### config.mk
export PLATFORM = asap7
export DESIGN_NAME = prime_number_detector
export DESIGN_NICKNAME = d
export VERILOG_FILES = /design/src/rtl/prime_number_detector.sv
export SDC_FILE = /design/constraint.sdc
export NUM_CORES = 1
export LEC_CHECK = 0
export ABC_AREA = 0
export BUFFER_PORTS_ARGS = -buffer_cell BUFx2_ASAP7_75t_R
export CORE_ASPECT_RATIO = 1.5
export CORE_MARGIN = 3
export CORE_UTILIZATION = 40
export CORNER = TC
export DETAILED_ROUTE_END_ITERATION = 16
export PLACE_DENSITY_LB_ADDON = 0.25
export SLEW_MARGIN = 5
export SYNTH_ARGS = -nofsm -noshare
export SYNTH_HDL_FRONTEND = slang
export SYNTH_SLANG_ARGS = --single-unit
### constraint.sdc
# times in ps, capacitances in fF
create_clock -name clk -period 2310 [get_ports clk]
set_input_delay 462 -clock clk [delete_from_list [all_inputs] [get_ports clk]]
set_output_delay 462 -clock clk [all_outputs]
set_load 5 [all_outputs]
### src/rtl/prime_number_detector.sv
// Registered smallest-prime-factor, primality and divisibility flags for two 8-bit operands.
// Optional macro PRIME_PIPE_EN adds an input register stage (latency 2 instead of 1).
module prime_number_detector (
    input  logic       clk,
    input  logic       rst,
    input  logic [7:0] A,
    input  logic [7:0] B,
    output logic [7:0] C,
    output logic [3:0] D
);

    // Trial division by the primes up to 13 is enough for any 8-bit value.
    function automatic logic [7:0] f_spf(input logic [7:0] v);
        logic [7:0] res;
        if (v < 8'd2) begin
            res = 8'd0;
        end else if ((v % 8'd2) == 8'd0) begin
            res = 8'd2;
        end else if ((v % 8'd3) == 8'd0) begin
            res = 8'd3;
        end else if ((v % 8'd5) == 8'd0) begin
            res = 8'd5;
        end else if ((v % 8'd7) == 8'd0) begin
            res = 8'd7;
        end else if ((v % 8'd11) == 8'd0) begin
            res = 8'd11;
        end else if ((v % 8'd13) == 8'd0) begin
            res = 8'd13;
        end else begin
            res = v;
        end
        return res;
    endfunction

    function automatic logic f_is_prime(input logic [7:0] v);
        return (v >= 8'd2) && (f_spf(v) == v);
    endfunction

    logic [7:0] w_a;
    logic [7:0] w_b;
    logic       w_valid_in;
    logic [7:0] w_rem;
    logic       w_div;

`ifdef PRIME_PIPE_EN
    logic [7:0] r_a;
    logic [7:0] r_b;
    logic       r_valid1;

    always_ff @(posedge clk) begin
        if (rst) begin
            r_a      <= 8'd0;
            r_b      <= 8'd0;
            r_valid1 <= 1'b0;
        end else begin
            r_a      <= A;
            r_b      <= B;
            r_valid1 <= 1'b1;
        end
    end

    assign w_a        = r_a;
    assign w_b        = r_b;
    assign w_valid_in = r_valid1;
`else
    assign w_a        = A;
    assign w_b        = B;
    assign w_valid_in = 1'b1;
`endif

    // Remainder is only formed for a non-zero divisor; B=0 never counts as dividing.
    assign w_rem = (w_b != 8'd0) ? (w_a % w_b) : 8'd1;
    assign w_div = (w_b != 8'd0) && (w_rem == 8'd0);

    always_ff @(posedge clk) begin
        if (rst) begin
            C <= 8'd0;
            D <= 4'b0000;
        end else begin
            C <= f_spf(w_a);
            D <= {w_valid_in, w_div, f_is_prime(w_b), f_is_prime(w_a)};
        end
    end

endmodule

After elaboration in Yosys (flattened, before gate mapping)
Cells that the tools add are included.
- logic and storage cells: 55
- output and inout port bits: 12
- register bits: 12
- bits of input ports: 18
- muxes and demuxes: 18
- divide/modulo/power cells: 11
- $lt $le $gt $ge: 4
- reduce and logical (&&, ||, !) cells: 17
- equality and inequality tests: 2
- operators with widths (operator ; count):
    2-to-1 mux 8 bit ; 17
    zero test 8 bit ; 13
    modulo 8 x 3 -> 8 bit (second input constant) ; 4
    modulo 8 x 4 -> 8 bit (second input constant) ; 4
    == test 8 bit ; 2
    greater-or-equal comparator 8 x 2 -> 1 bit (second input constant) ; 2
    < comparator 8 x 2 -> 1 bit (second input constant) ; 2
    modulo 8 x 2 -> 8 bit (second input constant) ; 2
    modulo 8 x 8 -> 8 bit ; 1
    nonzero test 8 bit ; 1
    2-to-1 mux 4 bit ; 1
    logical AND 1 bit ; 3

Logic depth before layout (Yosys ltp)
Gate-level depths: netlist (run 1).
- word-level depth: 13
- depth in mapped cells: 44
- mapped depth without buffers: 40

Worst setup path before layout (run 1)
No wires, ideal clock.
- path type: input to register
- start: input port A[5]
- end: register D[2]
- arrival time: 1735.7 ps
- setup time: 16.9 ps
- data required time: 2293.1 ps
- path slack: 557.4 ps
- stages: 43
- cell sequence: BUFx2 > INVx1 > BUFx2 > BUFx2 > AND2x2 > FAx1 > INVx1 > FAx1 > AND4x1 > XNOR2x2 > FAx1 > FAx1 > AO21x1 > NAND2x1 > OA211x2 > XNOR2x2 > FAx1 > OA21x2 > [7 not listed] > INVx1 > AND2x2 > AO211x2 > AO22x2 > AO21x1 > BUFx6f > AND3x2 > AOI21x1 > INVx3 > MAJx2 > OA211x2 > BUFx6f > OA211x2 > XOR2x2 > XNOR2x2 > AND4x1 > AND3x1 > AO21x2
- cells in the longest elaborated chain, start to end: 4
- RTL lines (element ; line ; RTL):
    start, declared ; 6 ; input logic [7:0] A,
    modulo 8 x 8 -> 8 bit ; 72 ; assign w_rem = (w_b != 8'd0) ? (w_a % w_b) : 8'd1;
    2-to-1 mux 8 bit ; 72 ;
    zero test 8 bit ; 73 ; assign w_div = (w_b != 8'd0) && (w_rem == 8'd0);
    logical AND 1 bit ; 73 ;
    end signal, assigned ; 81 ; D <= {w_valid_in, w_div, f_is_prime(w_b), f_is_prime(w_a)};
    end, declared ; 9 ; output logic [3:0] D
Every way passes these cells.
A chain may end at the register's enable or synchronous reset.

Worst setup path in the final report (run 1)
- start: input port B[1]
- end: register D[2]
- cells in the longest elaborated chain, start to end: 4
- elaborated cells between the ends (all ways): 5
- classes of those cells: div (1); mux (1); reduce/logical (3)
- RTL lines (element ; line ; RTL):
    start, declared ; 7 ; input logic [7:0] B,
    modulo 8 x 8 -> 8 bit / nonzero test 8 bit (equally long branches) ; 72, 73 ;
    2-to-1 mux 8 bit ; 72 ;
    zero test 8 bit ; 73 ;
    logical AND 1 bit (*) ; 73 ;
Every way passes the cells marked *; elsewhere a longest branch is shown, timed or not.

==> results of run 1 <==
-- how the worst max path moves through the flow --
stage | startpoint | to | slack (ps)
after global placement | B[1] | D[2] | 355
final | B[1] | D[2] | 361
after floorplan | A[5] | D[2] | 557
after CTS | B[1] | D[2] | 386
after detailed placement | B[1] | D[2] | 336
after global routing | B[1] | D[2] | 305
-- where the power goes --
group / total [mW] / leakage (nW) / switching (mW) / internal [mW]
Clock: 0.00528 / 0.495 / 0.00215 / 0.00313
Sequential: 0.00665 / 2.67 / 0.0000792 / 0.00657
Combinational: 0.0551 / 70.6 / 0.0299 / 0.0251
Total: 0.0670 / 73.8 / 0.0322 / 0.0348
-- per-stage QoR --
step	hold slack, ps	instances	util [%]
5_1_grt	439	1027	40.9
4_1_cts	438	1027	40.9
3_3_place_gp	493	1023	40.8
6_report	437	1027	40.9
3_5_place_dp	494	1023	40.8
2_1_floorplan	466	941	-
-- critical path, delay by kind of cell --
kind | cells | cell delay [ps]
and+or+nand+nor | 7 | 215
xor gates and xnor gates | 5 | 171
buffers and inverters | 6 | 261
adders and majority gates | 7 | 277
AOI/OAI and AO/OA | 15 | 578
-- state kept, by name, summed over array words and instances, names as in the netlist --
register  count
C             8
D             4
-- per-layer routing --
metal  track usage, %  up-vias  routed length [um]  share of wire (%)
M1                  -     3310                   -                  -
M6                  0        0                   0                  0
M5               1.42        0                  91                3.4
M3               15.7      457                1500                 57
M4              0.665       45                 164                6.2
M2               12.8     4875                 881                 33
M7                  0        -                   0                  0
-- placed cells by master, fill, tap and decap left out, types with 3 or more instances in the layout --
| master | count |
|---|---|
| DFFHQNx1 | 12 |
| AOI211x1 | 12 |
| AND2x2 | 67 |
| INVx1 | 69 |
| AOI22x1 | 8 |
| XNOR2x2 | 29 |
| FAx1 | 9 |
| OR3x1 | 44 |
| AO21x1 | 120 |
| AND3x2 | 4 |
| AO32x1 | 24 |
| AO211x2 | 6 |
| NOR3x1 | 4 |
| AND5x1 | 4 |
| OR4x1 | 14 |
| OR5x1 | 5 |
| BUFx3 | 9 |
| AO221x1 | 23 |
| OA211x2 | 43 |
| AO33x2 | 3 |
| AND4x1 | 17 |
| AOI21x1 | 20 |
| NAND3x1 | 4 |
| XOR2x2 | 9 |
| BUFx2 | 29 |
| BUFx4 | 3 |
| AND3x1 | 54 |
| OR2x2 | 24 |
| OA21x2 | 47 |
| OAI22x1 | 8 |
| AO222x2 | 4 |
| OAI21x1 | 23 |
| NAND2x1 | 72 |
| NOR2x1 | 39 |
| AO22x1 | 9 |
-- cell families after synthesis --
family          Yosys count  synth area share (%)
fa+ha+maj                11                  2.18
xor+xnor                 40                  6.69
simple gates            356                  34.2
flops                    12                  3.63
compound gates          358                  42.5
buf+inv                 164                  10.8
-- cells in the mapped netlist, types with 14 or more instances --
cell | count | share of area [%]
INVx1 | 69 | 3.1
XNOR2x2 | 29 | 4.8
OR3x1 | 44 | 4.0
AND2x2 | 67 | 6.1
NAND2x1 | 72 | 6.5
OA21x2 | 47 | 5.0
AO221x1 | 23 | 3.5
BUFx2 | 84 | 6.4
OA211x2 | 43 | 5.2
OR4x1 | 14 | 1.5
AND3x1 | 54 | 4.9
AND4x1 | 17 | 1.8
OR2x2 | 24 | 2.2
NOR2x1 | 39 | 3.5
AO32x1 | 24 | 2.9
OAI21x1 | 23 | 2.8
AO21x1 | 120 | 11
AOI21x1 | 20 | 2.4
-- cell type report --
type                            count  area, um2
Timing Repair Buffer               38       2.90
Fill cell                        1265        139
Tap cell                          138       4.02
Multi-Input combinational cell    765       82.4
Clock buffer                        4      0.423
Inverter                           70       3.09
Sequential cell                    12       3.50
==> results.toml, run 1 <==
[final_layout]
fin_nets = 917
drive_above_1_share_pct = 32.7
diodes = 0
area_growth_pct = 0.0604
final_area_um2 = 96.4

[timing]
fin_ws_ps = 361
fin_crit_sh_pct = 84.4
finalHoldViolCount = 0
setup_viol = 0
setup_tns_ps = 0
slew_headroom_pct = 29.2
finalMaxSlewViolations = 0
max_freq_mhz = 513
min_period_ps = 1949
rsz0062_at_grt = "no"
tightest_slew_ps = 227

[synth]
syn_nets = 968
netlist_instances = 941
yosysWarnings = 1
synth_area_um2 = 96.3
synth_flop_cell = "DFFHQNx1"
yosys_register_bits = 12
async_flop_share_pct = 0
synth_seq_area_share_pct = 3.63
synth.distinct_cells = 47
avgSynthCellArea_um2 = 0.102

[clock_tree]
hold_buffers = 0
cts_resized = 0
cts_buffers = 3
clock_path_buffers = 2
cts_setup_buffers = 0
cts.clk_slew.worst_paths_ps = 17
cts.sinks = 12
cts_htree_levels = 1
cts_tree = "done"
cts-root-buf = "BUFx4"

[floorplan]
die_area_um2 = 467
io_pins = 30
die_y_um = 25.0
rows = 69
start_util_pct = 40.9
placeableCoreArea_um2 = 235
die_w_um = 18.7

[setup_path]
critical_path.slowest_cell = "INVx1"
arrival_ps = 1994
critPathMaxFanout = 29
worst_setup_path_end_kind = "register"
cp_common_cell = "FAx1"
startpoint_type = "input port"
crit_required_ps = 2355
path_class = "input port to register"
max_stage_delay_ps = 95

[routing]
wire_per_inst_um = 2.57
drcViolationCount = 0
via_per_inst = 8.46
wirelength_um = 2640
first_iter_violations = 254
ant_nets = 0
drtPass1Iterations = 4
vias = 8687

[min_path]
hp-start = "rst"
hold_end = "D[3]"
hold_class = "input port to register"
hold_depth = 2

[global_routing]
grt_pass1_vias = 7600
grt_start_max_net_pins = 54
gr-usage-all-layers_pct = 6.48
grt_first_pass_wirelength_um = 4010
grt_overflow = 0

[placed_design]
place_ws_ps = 336
gp_congestion = 0.571
hpwl_um = 1910
placed_area_um2 = 95.9
io_buffers = 29

[pwr]
power_mw = 0.0670
powerDensity_mw_per_mm2 = 695
ir_worst_vdd_v = 0.000190
leakage_nw = 73.8

[flow_run]
cap_viol_max_count = 0

[outcome]
outcome = "finished, final reports clean"
Power figures use the tool's default switching activity.
==> run 2, diff against run 1 <==
- clock period: 2310 -> 2010 ps (I/O delays scaled with it)
==> run 2 against run 1 <==
- non-clock buffer count rose by 6
- utilization rose by 0.22 points
- worst setup slack got worse by 110 ps
- sequential cell count did not move
- global-route usage fell by 0.14 points
- total power rose by 15%
- sequential share of layout area barely moved
- count of clock-buffer cells in the layout did not move
- clock power rose by 14%
- cell count rose by 0.58%
- critical endpoint unchanged
- largest power group unchanged
==> results.toml, run 2 (synthesis gave the netlist of run 1 again) <==
[outcome]
outcome = "finished, final reports clean"

[setup_path]
startpoint_type = "input port"
path_class = "input port to register"
crit_required_ps = 2055
critical_path.slowest_cell = "FAx1"
critPathMaxFanout = 37
arrival_ps = 1807
max_stage_delay_ps = 58
cp_common_cell = "FAx1"
worst_setup_path_end_kind = "register"

[global_routing]
grt_first_pass_wirelength_um = 3980
gr-usage-all-layers_pct = 6.34
grt_start_max_net_pins = 53
m4_usage_pct = 0.698
use_m3_pct = 15.5
grt_pass1_vias = 7620
grt_overflow = 0
m2_usage_pct = 12.7
grt.busiest_layer = "M3"

[final_layout]
diodes = 0
seqCellArea_um2 = 3.50
drive_above_1_share_pct = 33.2
largest_reg_flops = 8
fin_nets = 923
multi_input_area_um2 = 82.4
fillers = 1281
largest_registers = "C x8, D x4"
final_cell_mix = "AO21x1, NAND2x1, INVx1"
finalNonFillerCells = 1033
area_growth_pct = 0.605
final_common_cell = "AO21x1"
top_register = "C"

[timing]
finalMaxSlewViolations = 0
fin_crit_sh_pct = 87.7
setup_viol = 0
tightest_slew_ps = 216
max_freq_mhz = 567
fin_ws_ps = 248
rsz0062_at_grt = "no"
setup_tns_ps = 0
finalHoldViolCount = 0
min_period_ps = 1762
slew_headroom_pct = 32.4
worst_hold_slack_ps = 380

[min_path]
hp-start = "rst"
hold_depth = 2
hold_end = "D[3]"
hold_class = "input port to register"

[pwr]
p_seq_share_pct = 10.0
p_clk_share_pct = 7.8
p_switching_mw = 0.0367
swShare_pct = 47.7
leakage_nw = 74.4
ir_worst_vdd_v = 0.000258
power.internal_mw = 0.0401
powerDensity_mw_per_mm2 = 793
power_frac_comb_pct = 82.2
power_mw = 0.0769

[routing]
detailroute.wirelength.m3_um = 1460
wl_m4_um = 160
drtPass1Iterations = 4
via_per_inst = 8.23
wl_m2_um = 874
first_iter_violations = 322
wire_per_inst_um = 2.48
ant_nets = 0
drcViolationCount = 0
wirelength_um = 2570
vias = 8501

[flow_run]
cap_viol_max_count = 0

[floorplan]
start_util_pct = 40.9
io_pins = 30
die_y_um = 25.0
die_w_um = 18.7
placeableCoreArea_um2 = 235
die_area_um2 = 467
rows = 69

[placed_design]
place_ws_ps = 202
io_buffers = 29
dpl.cell_count = 1029
hpwl_um = 1880
gp_congestion = 0.581

[clock_tree]
cts-root-buf = "BUFx4"
cts.sinks = 12
cts_tree = "done"
cts_setup_buffers = 0
cts_buffers = 3
cts_htree_levels = 1
hold_buffers = 0
cts.clk_slew.worst_paths_ps = 17
cts_resized = 0
clock_path_buffers = 2
-- run 2: metal layers --
layer	vias up	part of all wire [%]
M1	3320	-
M2	4717	34
M3	425	57
M4	39	6.2
M5	0	2.6
M6	0	0
M7	-	0
-- run 2: per-stage QoR --
step / util (%) / instance area (um2)
after floorplan: - / 96.3
after global placement: 41.0 / 96.5
after detailed placement: 41.0 / 96.5
after CTS: 41.2 / 96.9
after global routing: 41.2 / 96.9
final: 41.2 / 96.9
-- run 2: how the worst max path moves through the flow --
stage / slack, ps / from / cells after the start / end
4_1_cts: 253 / A[7] / 39 / D[2]
2_1_floorplan: 317 / A[5] / 43 / D[2]
5_1_grt: 197 / A[7] / 39 / D[2]
3_5_place_dp: 202 / A[7] / 39 / D[2]
3_3_place_gp: 219 / A[7] / 39 / D[2]
6_report: 248 / A[7] / 39 / D[2]
-- run 2: final cells by class --
| type | count | area share, % |
|---|---|---|
| timing repair buffer | 44 | 3.54 |
| inverter | 70 | 3.19 |
| multi-input combinational | 765 | 85.1 |
| sequential | 12 | 3.61 |
| tap | 138 | 4.15 |
| clock buffer | 4 | 0.436 |
-- run 2: worst max-delay path, delay by kind of cell --
family | cells | cell delay, ps
adders and majority gates | 7 | 273
AOI/OAI and AO/OA | 15 | 556
xor gates and xnor gates | 5 | 175
and+or+nand+nor | 7 | 228
buffers and inverters | 5 | 156
-- run 2: power by group through the flow --
stage	clock network (mW)	logic (mW)	registers [mW]
after global routing	0.00638	0.0659	0.00765
final	0.00600	0.0632	0.00765
after CTS	0.00611	0.0630	0.00765
after detailed placement	0	0.0629	0.00790
after global placement	0	0.0627	0.00790
after floorplan	0	0.0577	0.00788
==> run 3, diff against run 2 <==
- PLACE_DENSITY: unset -> 0.7
- PLACE_DENSITY_LB_ADDON: 0.25 -> unset
==> run 3 against run 2 <==
- sequential power about the same
- maximum frequency down 3.1%
- worst hold slack better by 2.1 ps
- via count up 0.76%
- count of clock-buffer cells in the layout unchanged
- die area unchanged
- utilization down 0.15 points
- clock power down 0.8%
- critical path depth up 1
- largest cell class unchanged
==> results.toml, run 3 (synthesis gave the netlist of run 1 again) <==
[setup_path]
startpoint_type = "input port"
arrival_ps = 1863
crit_family = "compound AO/OA/AOI/OAI gates"
crit_required_ps = 2055
worst_setup_path_end_kind = "register"
path_buf_inv = 5
critical_path.slowest_cell = "BUFx2"
startpoint = "B[7]"
path_class = "input port to register"
max_stage_delay_ps = 72
cp_common_cell = "FAx1"
critPathMaxFanout = 37

[final_layout]
fillers = 1235
final_common_cell = "AO21x1"
top_register = "C"
drive_above_1_share_pct = 32.9
final_area_um2 = 96.5
fin_nets = 919
largest_registers = "C x8, D x4"
final_cell_mix = "AO21x1, NAND2x1, INVx1"
seqCellArea_um2 = 3.50
area_growth_pct = 0.242
largest_reg_flops = 8
multi_input_area_um2 = 82.4
diodes = 0

[timing]
setup_tns_ps = 0
finalMaxSlewViolations = 0
slew_headroom_pct = 26.6
fin_crit_sh_pct = 90.4
min_period_ps = 1818
rsz0062_at_grt = "no"
tightest_slew_ps = 235
max_freq_mhz = 550
setup_viol = 0
finalHoldViolCount = 0

[routing]
wirelength_um = 2390
wire_per_inst_um = 2.32
vias = 8566
drcViolationCount = 0
drtPass1Iterations = 6
first_iter_violations = 209
via_per_inst = 8.32
ant_nets = 0

[floorplan]
start_util_pct = 40.9
die_y_um = 25.0
die_area_um2 = 467
rows = 69
die_w_um = 18.7
io_pins = 30
placeableCoreArea_um2 = 235

[placed_design]
gp_congestion = 0.576
io_buffers = 29
placed_area_um2 = 96.1
hpwl_um = 1750

[pwr]
ir_worst_vdd_v = 0.000204
powerDensity_mw_per_mm2 = 791
power_mw = 0.0764
leakage_nw = 74.0

[global_routing]
grt_start_max_net_pins = 54
grt_first_pass_wirelength_um = 3720
grt_pass1_vias = 7564
grt_overflow = 0
gr-usage-all-layers_pct = 5.84

[flow_run]
cap_viol_max_count = 0

[clock_tree]
cts_setup_buffers = 0
cts.clk_slew.worst_paths_ps = 17
cts_resized = 0
hold_buffers = 0
cts_buffers = 3
cts_htree_levels = 1
clock_path_buffers = 2
cts_tree = "done"
cts.sinks = 12
cts-root-buf = "BUFx4"

[min_path]
hold_class = "input port to register"
hp-start = "rst"

[outcome]
outcome = "finished, final reports clean"
run 3: cell types whose count changed in the layout (fill, tap and decap cells not counted), sizes merged:
cell  previous run  this run
BUF             48        44
run 3: path summary, 6_finish.rpt:
path | to | slack [ps] | cells past startpoint
hold / removal | D[3] | 382 | 2
setup / recovery | D[2] | 192 | 40
run 3: per-stage QoR:
stage | util [%] | setup slack [ps] | hold WS (ps) | cells
after floorplan | - | 317 | 406 | 941
after global placement | 40.8 | 178 | 441 | 1025
after detailed placement | 40.8 | 159 | 441 | 1025
after CTS | 41.0 | 210 | 382 | 1029
after global routing | 41.0 | 145 | 383 | 1029
final | 41.0 | 192 | 382 | 1029
run 3: power by group:
group | leakage (nW) | switching, mW | internal [mW]
Clock | 0.495 | 0.00236 | 0.00359
Sequential | 2.67 | 0.0000913 | 0.00755
Combinational | 70.8 | 0.0339 | 0.0289
run 3: final cells by class:
| class | count | area share [%] |
|---|---|---|
| flip-flops and latches | 12 | 3.62 |
| well taps | 138 | 4.17 |
| repair buffers | 40 | 3.19 |
| inverters | 70 | 3.20 |
| multi-input cells | 765 | 85.4 |
| clock buffers | 4 | 0.438 |
run 3: per-layer routing:
metal | track usage, % | share of wire, % | routed length [um]
M2 | 11.7 | 32 | 768
M3 | 14.2 | 57 | 1360
M4 | 0.749 | 8.6 | 205
M5 | 0.924 | 2.3 | 54
M6 | 0 | 0 | 0
M7 | 0 | 0 | 0
